### config.mk
export PLATFORM = ihp-sg13g2
export DESIGN_NAME = iterative_alu_flat
export DESIGN_NICKNAME = d
export VERILOG_FILES = /design/src/rtl/iterative_alu_pkg.sv /design/src/rtl/iterative_alu_if.sv /design/src/rtl/iterative_alu_shift_add_mul.sv /design/src/rtl/iterative_alu.sv /design/src/flat_wrapper.sv
export SDC_FILE = /design/constraint.sdc
export NUM_CORES = 1
export LEC_CHECK = 0
export ABC_CLOCK_PERIOD_IN_PS = 5400
export BUFFER_PORTS_ARGS = -buffer_cell sg13g2_buf_2
export CELL_PAD_IN_SITES_DETAIL_PLACEMENT = 0
export CELL_PAD_IN_SITES_GLOBAL_PLACEMENT = 2
export CORE_UTILIZATION = 42
export DETAILED_ROUTE_END_ITERATION = 6
export PLACE_DENSITY = 0.88
export SYNTH_ARGS = -nofsm -noshare
export SYNTH_HDL_FRONTEND = slang
export SYNTH_SLANG_ARGS = --single-unit
export TNS_END_PERCENT = 5
### constraint.sdc
create_clock -name clk_i -period 5.4 [get_ports clk_i]
set_input_delay 0.54 -clock clk_i [delete_from_list [all_inputs] [get_ports clk_i]]
set_output_delay 0.54 -clock clk_i [all_outputs]
set_load 0.005 [all_outputs]
### src/rtl/iterative_alu_pkg.sv
// Shared definitions for the execute-stage ALU: operation codes from the ALU
// control decoder and the two-state sequencing encoding.
package iterative_alu_pkg;

    typedef enum logic [2:0] {
        OP_AND = 3'b000,
        OP_OR  = 3'b001,
        OP_ADD = 3'b010,
        OP_MUL = 3'b011,
        OP_SUB = 3'b110
    } alu_op_e;

    typedef enum logic {
        ST_IDLE = 1'b0,
        ST_MUL  = 1'b1
    } alu_state_e;

    function automatic logic is_mul(input logic [2:0] op);
        return op == OP_MUL;
    endfunction

endpackage

### src/rtl/iterative_alu_if.sv
// Request/result bundle between the decode/hazard logic and the execute ALU.
interface iterative_alu_if #(
    parameter int WIDTH = 32
) ();

    logic             valid_i;
    logic [2:0]       ALUCtrl_i;
    logic [WIDTH-1:0] data1_i;
    logic [WIDTH-1:0] data2_i;
    logic [WIDTH-1:0] data_o;
    logic             valid_o;
    logic             busy_o;

    modport master (
        output valid_i, ALUCtrl_i, data1_i, data2_i,
        input  data_o, valid_o, busy_o
    );

    modport slave (
        input  valid_i, ALUCtrl_i, data1_i, data2_i,
        output data_o, valid_o, busy_o
    );

endinterface

### src/rtl/iterative_alu_shift_add_mul.sv
// Radix-2 shift-add multiplier: WIDTH iterations, low WIDTH product bits only,
// so the result is identical for signed and unsigned operands.
module iterative_alu_shift_add_mul #(
    parameter int WIDTH = 32
) (
    input  logic             clk_i,
    input  logic             rst_i,
    input  logic             i_start,
    input  logic             i_step,
    input  logic [WIDTH-1:0] i_mcand,
    input  logic [WIDTH-1:0] i_mplier,
    output logic             o_done,
    output logic [WIDTH-1:0] o_product
);

    localparam int CNT_W = $clog2(WIDTH);
    localparam logic [CNT_W-1:0] LAST_CNT = CNT_W'(WIDTH - 1);

    logic [WIDTH-1:0] r_mcand;
    logic [WIDTH-1:0] r_mplier;
    logic [WIDTH-1:0] r_acc;
    logic [CNT_W-1:0] r_cnt;
    logic [WIDTH-1:0] w_acc_next;

    assign w_acc_next = r_mplier[0] ? (r_acc + r_mcand) : r_acc;

    // The final iteration's sum is handed out directly so the top can register
    // it on the same edge that retires the last step.
    assign o_done    = i_step && (r_cnt == LAST_CNT);
    assign o_product = w_acc_next;

    // NOTE: sequential state uses non-blocking assignments so every register
    // samples pre-edge values, regardless of statement order.
    always_ff @(posedge clk_i or negedge rst_i) begin
        if (!rst_i) begin
            r_mcand  <= '0;
            r_mplier <= '0;
            r_acc    <= '0;
            r_cnt    <= '0;
        end else if (i_start) begin
            r_mcand  <= i_mcand;
            r_mplier <= i_mplier;
            r_acc    <= '0;
            r_cnt    <= '0;
        end else if (i_step) begin
            r_acc    <= w_acc_next;
            r_mcand  <= r_mcand << 1;
            r_mplier <= r_mplier >> 1;
            r_cnt    <= r_cnt + 1'b1;
        end
    end

endmodule

### src/rtl/iterative_alu.sv
// Execute-stage ALU: AND/OR/ADD/SUB retire in one cycle, MUL iterates for
// WIDTH cycles while busy_o stalls the upstream pipeline.
module iterative_alu
    import iterative_alu_pkg::*;
#(
    parameter int WIDTH = 32
) (
    input logic           clk_i,
    input logic           rst_i,
    iterative_alu_if.slave bus
);

    alu_state_e       r_state;
    logic [WIDTH-1:0] r_data;
    logic             r_valid;

    logic             w_accept;
    logic             w_start;
    logic             w_step;
    logic             w_done;
    logic [WIDTH-1:0] w_product;
    logic [WIDTH-1:0] w_single;

    assign bus.data_o  = r_data;
    assign bus.valid_o = r_valid;
    assign bus.busy_o  = (r_state == ST_MUL);

    // Requests arriving while a MUL runs are dropped, not queued.
    assign w_accept = bus.valid_i && (r_state == ST_IDLE);
    assign w_start  = w_accept && is_mul(bus.ALUCtrl_i);
    assign w_step   = (r_state == ST_MUL);

    // NOTE: every output of a combinational block gets a default first, so no
    // path leaves it unassigned and no latch is inferred.
    always_comb begin
        w_single = bus.data1_i + bus.data2_i;
        case (bus.ALUCtrl_i)
            OP_AND:  w_single = bus.data1_i & bus.data2_i;
            OP_OR:   w_single = bus.data1_i | bus.data2_i;
            OP_SUB:  w_single = bus.data1_i - bus.data2_i;
            default: w_single = bus.data1_i + bus.data2_i;
        endcase
    end

    iterative_alu_shift_add_mul #(
        .WIDTH(WIDTH)
    ) u_mul (
        .clk_i    (clk_i),
        .rst_i    (rst_i),
        .i_start  (w_start),
        .i_step   (w_step),
        .i_mcand  (bus.data1_i),
        .i_mplier (bus.data2_i),
        .o_done   (w_done),
        .o_product(w_product)
    );

    always_ff @(posedge clk_i or negedge rst_i) begin
        if (!rst_i) begin
            r_state <= ST_IDLE;
            r_data  <= '0;
            r_valid <= 1'b0;
        end else begin
            r_valid <= 1'b0;
            case (r_state)
                ST_IDLE: begin
                    if (w_start) begin
                        r_state <= ST_MUL;
                    end else if (w_accept) begin
                        r_data  <= w_single;
                        r_valid <= 1'b1;
                    end
                end
                ST_MUL: begin
                    if (w_done) begin
                        r_data  <= w_product;
                        r_valid <= 1'b1;
                        r_state <= ST_IDLE;
                    end
                end
                default: r_state <= ST_IDLE;
            endcase
        end
    end

endmodule
### src/flat_wrapper.sv
// flat-port wrapper written by rule: the top's interface ports become plain ports
module iterative_alu_flat import iterative_alu_pkg::*;
#(
    parameter int WIDTH = 32
)
  (clk_i, rst_i, bus_valid_i, bus_ALUCtrl_i, bus_data1_i, bus_data2_i, bus_data_o, bus_valid_o, bus_busy_o);
  iterative_alu_if #(.WIDTH(WIDTH)) bus_i ();
  input logic clk_i;
  input logic rst_i;
  input wire logic [$bits(bus_i.valid_i)-1:0] bus_valid_i;
  input wire logic [$bits(bus_i.ALUCtrl_i)-1:0] bus_ALUCtrl_i;
  input wire logic [$bits(bus_i.data1_i)-1:0] bus_data1_i;
  input wire logic [$bits(bus_i.data2_i)-1:0] bus_data2_i;
  output wire logic [$bits(bus_i.data_o)-1:0] bus_data_o;
  output wire logic [$bits(bus_i.valid_o)-1:0] bus_valid_o;
  output wire logic [$bits(bus_i.busy_o)-1:0] bus_busy_o;
  assign bus_i.valid_i = bus_valid_i;
  assign bus_i.ALUCtrl_i = bus_ALUCtrl_i;
  assign bus_i.data1_i = bus_data1_i;
  assign bus_i.data2_i = bus_data2_i;
  assign bus_data_o = bus_i.data_o;
  assign bus_valid_o = bus_i.valid_o;
  assign bus_busy_o = bus_i.busy_o;
  iterative_alu #(.WIDTH(WIDTH)) u_core (.clk_i(clk_i), .rst_i(rst_i), .bus(bus_i));
endmodule
==> out/summary.txt, run 1 <==
result of the run: complete, but fails checks
failing checks: fanout limit
area growth from synthesis to layout: 6.30%
maximum clock rate: 252 MHz
share of post-route cells with drive strength above 1: 8.84%
sequential area share after synthesis: 28.8%
antenna violations before repair: 0
Placement Rows: 61
hold crit path type: reg -> reg
via-per-instance ratio: 6.53
DRC violation count after routing: 0
number of global-route vias before repair: 12.6k
Post-Syn Nets: 1929
Die Ht: 269 um
CTS Hold Buffers Added: 0
latest clock arrival within the worst-skew pair: 0.37 ns
Syn Area/Cell: 12.3 sq um
Max Buffers Root-to-Sink: 3
Metal3 routed wirelength: 27.0 mm
Total Nets Final: 1989
Remaining Overflow, GRT: 0
clock edge transition at the registers on the reported setup and hold paths: 0.03 ns
worst stage delay on the critical path: 0.55 ns
Die Wd: 269 um
Final min period: 3.96 ns
clock buffers created by TritonCTS: 49
setup repair after global routing missed its margin: no
power per cell area: 224 nW/um^2
half-perimeter wire length after placement: 43.2 mm
number of detailed-route iterations in the first pass: 7
total count of hold-check failures in the final report: 0
overall global routing resource usage: 9.75%
initial cell density of the core: 42.7%
number of fill cells: 3396
Top Layer Used: Metal4
cell with the largest stage delay on the worst path: sg13g2_nor4_1
Metal4 wire length: 1.35 mm
Post-Syn Instances: 1859
count of cells resized by post-cts repair: 0
most used cells in the layout excluding fill and tap cells: sg13g2_nand2_1, sg13g2_o21ai_1, sg13g2_buf_1, sg13g2_nor2_1, sg13g2_dfrbpq_1
number of max-cap violations: 0
wire per inst: 28.1 um
# Taps: 0
Sink Count: 135
worst slew pin tran: 0.630 ns
Ant. Diodes: 0
largest net degree at the start of global routing: 17
wire length of the first global-routing pass: 83.6 mm
data arrival time of the critical path: 4.21 ns
buffers added on ports: 103
post-route Metal2 wirelength: 25.8 mm
max-fanout violation count: 1
multi-input combinational cell area: 13700 sq um
Period Utilization, post-route: 73.4%
YS warnings: 1
data required time at the worst endpoint: 5.64 ns
highest net fanout along the worst path: 8
number of pins with negative max-slew slack in the final report: 0
io pins: 104
Clock Skew: 0.0121 ns
final count of negative-setup-slack endpoints: 0
Die Footprint: 72200 sq um
initial DRC count: 705
maximum level of the CTS H-tree: 5
count of cell types in the netlist: 37
Critical Path Start Type: primary input
aggregate routed wire length: 54.1 mm
TritonCTS clock tree: built
cell-by-cell trace of the critical path: buf_2 > nand3b_1 > buf_1 > and2_1 > o21ai_1 > a21oi_1 > o21ai_1 > a221oi_1 > nor4_1 > a221oi_1 > nand3_1 > a21oi_2 > a21oi_2 > nand2_2 > o21ai_1 > xor2_1 > a221oi_1 > a21o_1 > nand3_1
Netlist Area Pre-Place: 23000 sq um
total power after layout: 5.46 mW
slew margin rel.: 74.9%
cell leakage power: 1940 nW
Max IR drop VDD: 5.12 mV
post-route ant nets: 0
number of synthesized register bits: 135
final weighted congestion in routability-driven placement: 0.495
Core Region: 53800 sq um
Clock Tree Root: sg13g2_buf_8
area used by sequential logic in the layout: 6610 sq um
Setup TNS: 0 ns
Critical Setup Path Class: in -> reg
Critical Path Sink Type: flop
most common cell after layout, fill and taps aside: sg13g2_nand2_1
count of buffers added by post-CTS timing repair for setup: 0
vias post-DR: 12.6k
[critical path: cells and delay by family]
family                 cells  cell delay [ns]
AND/OR/NAND/NOR            6             1.43
AO/OA/AOI/OAI             10             1.72
buffers and inverters      2             0.32
XOR/XNOR                   1             0.18
[synthesized netlist by cell type, drive strengths merged]
master,instances,area share (%)
nor2,165,5.2
nor4,17,0.85
and3,13,0.72
xor2,52,3.3
or3,12,0.66
nand3b,9,0.50
o21ai,190,7.5
a22oi,91,4.3
and2,41,1.6
inv,67,1.6
nand2,261,8.3
a21o,44,2.4
nand4,29,1.4
or4,4,0.25
and4,3,0.19
nand2b,23,0.91
nor2b,18,0.71
a21oi,136,5.5
a221oi,35,2.2
nand3,51,2.0
buf,260,9.7
mux2,17,1.3
nor3,60,2.5
dfrbpq,135,29
or2,26,1.0
xnor2,100,6.3
[state kept, by name, indices dropped and copies added (netlist names)]
register / cells
u_core.u_mul.r_mcand: 32
u_core.u_mul.r_cnt: 5
u_core.bus.busy_o: 1
u_core.bus.valid_o: 1
u_core.u_mul.r_acc: 32
u_core.u_mul.r_mplier: 32
u_core.bus.data_o: 32
[area by class of cell]
class,instances,area share (%)
Multi-Input combinational cell,1397,56.3
Sequential cell,135,27.1
Timing Repair Buffer,269,8.77
Clock buffer,49,6.16
Inverter,67,1.50
Clock inverter,7,0.156
[power breakdown]
part           switching, mW  internal, mW
clock network          0.398         0.882
registers              0.296          2.00
logic                   1.09         0.792
[cells by family (layout without fill, tap and decap cells)]
family | after synthesis | in the layout | share of synthesized area (%)
buf+inv | 327 | 392 | 11.3
compound gates | 496 | 496 | 22.0
flops | 135 | 135 | 28.8
simple gates | 732 | 732 | 26.9
xor+xnor | 152 | 152 | 9.61
mux | 17 | 17 | 1.34
[per-stage QoR]
step | hold WS, ns | cell area (sq um) | utilization, % | std cells | worst slack (ns)
2_1_floorplan | 0.267 | 23000 | - | 1859 | 2.32
3_3_place_gp | 0.272 | 22900 | 42.5 | 1868 | 1.29
3_5_place_dp | 0.276 | 22900 | 42.5 | 1868 | 1.16
4_1_cts | 0.283 | 24400 | 45.4 | 1924 | 1.55
5_1_grt | 0.299 | 24400 | 45.4 | 1924 | 1.17
6_report | 0.277 | 24400 | 45.4 | 1924 | 1.44
[path summary, 6_finish.rpt]
path	start	end	slack, ns	cells after the start
worst max-delay path	bus_ALUCtrl_i[0]	u_core.bus.data_o[28]$_DFFE_PN0P_	1.44	19
worst min-delay path	u_core.bus.data_o[2]$_DFFE_PN0P_	u_core.bus.data_o[2]$_DFFE_PN0P_	0.28	2
worst max register to register	u_core.u_mul.r_mcand[0]$_DFFE_PN0P_	u_core.u_mul.r_acc[31]$_DFFE_PN0P_	2.25	17
worst min register to register	u_core.bus.data_o[2]$_DFFE_PN0P_	u_core.bus.data_o[2]$_DFFE_PN0P_	0.28	2
max in group asynchronous	rst_i	u_core.bus.data_o[27]$_DFFE_PN0P_	3.46	7
min in group asynchronous	rst_i	u_core.u_mul.r_mplier[16]$_DFFE_PN0P_	0.45	1
[per-layer routing]
metal	track usage, %	vias to the layer above
Metal1	-	6490
Metal2	21.6	5829
Metal3	17.7	252
Metal4	0.00595	0
Metal5	0	-
Power figures use the tool's default switching activity.
==> inputs of run 2 (changes only) <==
ABC_CLOCK_PERIOD_IN_PS = 4000   (was 5400)
CORE_UTILIZATION = 39   (was 42)
PLACE_DENSITY = 0.83   (was 0.88)
clock period = 4 ns   (was 5.4 ns; I/O delays follow)
==> out/summary.txt, run 2 (synthesized netlist as in run 1, its figures left out) <==
max-fanout violation count: 1
Final min period: 3.33 ns
highest net fanout along the worst path: 7
Max IR drop VDD: 8.98 mV
portion of total power attributed to combinational logic: 34.6%
Setup WS post-layout: 0.668 ns
sw power: 2.38 mW
count of cells resized by post-cts repair: 0
most used cells in the layout excluding fill and tap cells: sg13g2_nand2_1, sg13g2_o21ai_1, sg13g2_buf_1, sg13g2_nor2_1, sg13g2_dfrbpq_1
smallest hold slack: 0.243 ns
final weighted congestion in routability-driven placement: 0.491
data required time at the worst endpoint: 4.24 ns
Place WS: 0.335 ns
wire per inst: 27.7 um
buffers added on ports: 103
Critical Path Start Type: primary input
Placement Rows: 63
fraction of power consumed by sequential logic: 42.1%
TritonCTS clock tree: built
internal power contribution: 4.96 mW
Ant. Diodes: 0
total power after layout: 7.35 mW
initial cell density of the core: 39.8%
Clock Skew: 0.0102 ns
clock buffers created by TritonCTS: 49
Total Nets Final: 1996
final count of negative-setup-slack endpoints: 0
slew margin rel.: 81.2%
via-per-instance ratio: 6.46
number of global-route vias before repair: 12.3k
maximum level of the CTS H-tree: 5
post-route ant nets: 0
initial DRC count: 511
latest clock arrival within the worst-skew pair: 0.37 ns
Remaining Overflow, GRT: 0
antenna violations before repair: 0
Setup TNS: 0 ns
number of detailed-route iterations in the first pass: 4
# Taps: 0
number of pins with negative max-slew slack in the final report: 0
io pins: 104
result of the run: complete, but fails checks
data arrival time of the critical path: 3.58 ns
switch share: 32.4%
Clock power frac: 23.3%
vias post-DR: 12.5k
Die Ht: 278 um
Clock Tree Root: sg13g2_buf_8
clock edge transition at the registers on the reported setup and hold paths: 0.02 ns
aggregate routed wire length: 53.6 mm
largest net degree at the start of global routing: 17
overall global routing resource usage: 9.06%
worst slew pin tran: 0.472 ns
wire length of the first global-routing pass: 82.9 mm
DRC violation count after routing: 0
setup repair after global routing missed its margin: no
CTS Hold Buffers Added: 0
failing checks: fanout limit
Core Region: 57600 sq um
Sink Count: 135
area growth from synthesis to layout: 6.55%
number of max-cap violations: 0
count of buffers added by post-CTS timing repair for setup: 0
Die Wd: 278 um
hold crit path type: in -> reg
Critical Setup Path Class: in -> reg
Period Utilization, post-route: 83.3%
maximum clock rate: 300 MHz
Critical Path Sink Type: flop
Max Buffers Root-to-Sink: 3
share of post-route cells with drive strength above 1: 8.96%
power per cell area: 300 nW/um^2
cell leakage power: 2180 nW
total count of hold-check failures in the final report: 0
half-perimeter wire length after placement: 42.6 mm
most common cell after layout, fill and taps aside: sg13g2_nand2_1
Die Footprint: 77100 sq um
[run 2: cell types whose count changed in the layout (fill, tap and decap cells not counted), sizes merged]
cell  before  now
buf      318  325
[run 2: worst paths after layout]
kind                                                           start  slack (ns)                                     to  depth (start not counted)
worst max-delay path                                bus_ALUCtrl_i[1]        0.67      u_core.bus.data_o[28]$_DFFE_PN0P_                         20
min in group asynchronous                                      rst_i        0.45  u_core.u_mul.r_mplier[14]$_DFFE_PN0P_                          2
worst min-delay path                                 bus_data2_i[31]        0.24  u_core.u_mul.r_mplier[31]$_DFFE_PN0P_                          3
worst min register to register     u_core.bus.data_o[18]$_DFFE_PN0P_        0.28      u_core.bus.data_o[18]$_DFFE_PN0P_                          2
max in group asynchronous                                      rst_i        2.69  u_core.u_mul.r_mplier[31]$_DFFE_PN0P_                          5
worst max register to register  u_core.u_mul.r_mcand[10]$_DFFE_PN0P_        0.99     u_core.u_mul.r_acc[31]$_DFFE_PN0P_                         17
[run 2: per-layer routing]
layer   share of wire [%]  wire [um]  global-route usage [%]  vias up
Metal5                  0          0                       0        -
Metal4                1.7        932                  0.0615        0
Metal3                 50      26800                    16.5      203
Metal2                 48      25800                    19.9     5768
Metal1                  -          -                       -     6496
[run 2: worst max-delay path, stage by stage]
cell and delay (ns):
sg13g2_buf_2 0.10, sg13g2_nand3b_1 0.41, sg13g2_buf_1 0.23, sg13g2_nor3_1 0.12, sg13g2_nand2b_1 0.09, sg13g2_a221oi_1 0.07
sg13g2_o21ai_1 0.10, sg13g2_a221oi_1 0.12, sg13g2_nor4_1 0.28, sg13g2_buf_1 0.19, sg13g2_a22oi_1 0.11, sg13g2_nand3_1 0.15
sg13g2_a21oi_2 0.10, sg13g2_a21oi_2 0.14, sg13g2_nand2_2 0.11, sg13g2_o21ai_1 0.28, sg13g2_xor2_1 0.17, sg13g2_a221oi_1 0.17
sg13g2_a21o_1 0.14, sg13g2_nand3_1 0.08
[run 2: area by class of cell]
class | count | area, sq um
Timing Repair Buffer | 276 | 2200
Fill cell | 3689 | 33200
Multi-Input combinational cell | 1397 | 13700
Sequential cell | 135 | 6610
Clock inverter | 7 | 38.1
Clock buffer | 49 | 1500
Inverter | 67 | 367
[run 2: power groups by stage]
stage / logic [mW] / clock network (mW) / registers [mW]
after floorplan: 2.18 / 0 / 2.82
after global placement: 2.50 / 0 / 3.10
after detailed placement: 2.53 / 0 / 3.11
after CTS: 2.54 / 1.72 / 3.10
after global routing: 2.86 / 1.79 / 3.16
final: 2.54 / 1.71 / 3.10
[run 2: stage by stage]
step / utilization [%] / instances / cell area (sq um)
5_1_grt: 42.4 / 1931 / 24500
6_report: 42.4 / 1931 / 24500
2_1_floorplan: - / 1859 / 23000
3_3_place_gp: 39.8 / 1875 / 22900
4_1_cts: 42.4 / 1931 / 24500
3_5_place_dp: 39.8 / 1875 / 22900
==> inputs of run 3 (changes only) <==
ABC_CLOCK_PERIOD_IN_PS = 2940   (was 4000)
CORE_UTILIZATION = 35   (was 39)
PLACE_DENSITY = 0.78   (was 0.83)
clock period = 2.94 ns   (was 4 ns; I/O delays follow)
==> out/summary.txt, run 3 (synthesized netlist as in run 1, its figures left out) <==
post-route ant nets: 0
slew margin rel.: 82.8%
cell with the largest stage delay on the worst path: sg13g2_dfrbpq_2
Ant. Diodes: 0
Die Wd: 291 um
most common cell after layout, fill and taps aside: sg13g2_buf_1
sw power: 3.38 mW
Max Buffers Root-to-Sink: 3
Final min period: 2.75 ns
antenna violations before repair: 0
hold crit path type: in -> reg
maximum level of the CTS H-tree: 5
total count of hold-check failures in the final report: 0
Critical Path Sink Type: flop
number of pins with negative max-slew slack in the final report: 0
overall global routing resource usage: 8.84%
initial cell density of the core: 35.5%
# Taps: 0
Setup TNS: 0 ns
final count of negative-setup-slack endpoints: 0
Core Region: 64700 sq um
Metal4 wire length: 1.38 mm
buffers added on ports: 103
Critical Setup Path Class: reg -> reg
number of global-route vias before repair: 13.1k
Placement Rows: 67
fraction of power consumed by sequential logic: 40.6%
wire length of the first global-routing pass: 88.5 mm
maximum clock rate: 364 MHz
Clock power frac: 23.0%
Metal3 routed wirelength: 28.3 mm
latest clock arrival within the worst-skew pair: 0.38 ns
number of detailed-route iterations in the first pass: 5
Setup WS post-layout: 0.192 ns
cell leakage power: 2530 nW
Max IR drop VDD: 14.2 mV
portion of total power attributed to combinational logic: 36.4%
Die Footprint: 84700 sq um
Worst Path Buf+Inv: 2
Place WS: -0.125 ns
internal power contribution: 6.88 mW
vias post-DR: 13.2k
data required time at the worst endpoint: 3.20 ns
data arrival time of the critical path: 3.00 ns
share of post-route cells with drive strength above 1: 9.76%
initial DRC count: 780
Period Utilization, post-route: 93.5%
worst slew pin tran: 0.432 ns
half-perimeter wire length after placement: 46.5 mm
Clock Skew: 0.0124 ns
area growth from synthesis to layout: 11.9%
max-fanout violation count: 1
post-route Metal2 wirelength: 27.7 mm
Remaining Overflow, GRT: 0
TritonCTS clock tree: built
power per cell area: 399 nW/um^2
largest net degree at the start of global routing: 17
library cell appearing most often on the critical path: sg13g2_nand4_1
cell-by-cell trace of the critical path: and2_1 > a21o_1 > a221oi_1 > nand4_1 > buf_2 > nand4_1 > nand4_1 > o21ai_1 > o21ai_1 > a21o_1 > nand4_1 > nand4_1 > a221oi_1 > nor3_2 > a221oi_1 > buf_2 > o21ai_1 > a21oi_2 > mux2_1
failing checks: fanout limit
number of max-cap violations: 0
result of the run: complete, but fails checks
total power after layout: 10.3 mW
Total Nets Final: 2145
Sink Count: 135
DRC violation count after routing: 0
worst stage delay on the critical path: 0.19 ns
final weighted congestion in routability-driven placement: 0.490
via-per-instance ratio: 6.33
clock buffers created by TritonCTS: 49
clock edge transition at the registers on the reported setup and hold paths: 0.03 ns
io pins: 104
switch share: 32.9%
Clock Tree Root: sg13g2_buf_8
wire per inst: 27.7 um
aggregate routed wire length: 57.5 mm
Die Ht: 291 um
setup repair after global routing missed its margin: yes
highest net fanout along the worst path: 4
Top delay family on crit path: compound AO/OA/AOI/OAI gates
Critical Path Start Type: flop
most used cells in the layout excluding fill and tap cells: sg13g2_buf_1, sg13g2_nand2_1, sg13g2_o21ai_1, sg13g2_nor2_1, sg13g2_dfrbpq_1
[run 3: worst min-delay path: cells and delay by family]
kind                   cells  cell delay, ns
AOI/OAI and AO/OA          1            0.05
buffers and inverters      1            0.08
and+or+nand+nor            1            0.04
[run 3: per-stage QoR]
| stage | instance area [sq um] | hold slack [ns] | instances | util [%] |
|---|---|---|---|---|
| after global placement | 24100 | 0.272 | 2018 | 37.2 |
| after detailed placement | 24100 | 0.276 | 2018 | 37.2 |
| after floorplan | 23000 | 0.267 | 1859 | - |
| after CTS | 25600 | 0.105 | 2074 | 39.6 |
| after global routing | 25700 | 0.103 | 2080 | 39.7 |
| final | 25700 | 0.129 | 2080 | 39.7 |
[run 3: routing by layer]
layer	share of wire (%)	vias up	track usage, %
Metal4	2.4	10	0.0505
Metal5	0.19	-	0
Metal1	-	6801	-
Metal3	49	256	15.7
Metal2	48	6109	20.0
[run 3: worst paths after layout]
check | from | end | slack, ns | cells past startpoint
hold / removal | bus_data2_i[31] | u_core.u_mul.r_mplier[31]$_DFFE_PN0P_ | 0.13 | 3
setup / recovery | u_core.u_mul.r_acc[0]$_DFFE_PN0P_ | u_core.u_mul.r_acc[31]$_DFFE_PN0P_ | 0.19 | 19
hold reg to reg | u_core.bus.data_o[3]$_DFFE_PN0P_ | u_core.bus.data_o[3]$_DFFE_PN0P_ | 0.28 | 2
setup reg to reg | u_core.u_mul.r_acc[0]$_DFFE_PN0P_ | u_core.u_mul.r_acc[31]$_DFFE_PN0P_ | 0.19 | 19
max in group asynchronous | rst_i | u_core.u_mul.r_mplier[3]$_DFFE_PN0P_ | 1.90 | 5
min in group asynchronous | rst_i | u_core.u_mul.r_acc[30]$_DFFE_PN0P_ | 0.23 | 1
[run 3: repair_timing]
action | CTS | global route
setup buffers | 0 | 6
gates resized for setup | 0 | 9
hold buffers | 0 | 0
endpoints found under the setup margin | 0 | 7
[run 3: area by class of cell]
class                   count  area [sq um]
repair buffers            425          3390
clock inverters             7          38.1
fillers                  4299         39000
inverters                  67           367
multi-input cells        1397         13800
flip-flops and latches    135          6620
clock buffers              49          1500
[run 3: power by group through the flow]
stage	Combinational [mW]	Sequential (mW)	Clock, mW
2_1_floorplan	2.97	3.84	0
3_3_place_gp	3.63	4.17	0
3_5_place_dp	3.67	4.18	0
4_1_cts	3.70	4.17	2.37
5_1_grt	4.19	4.25	2.47
6_report	3.74	4.17	2.36
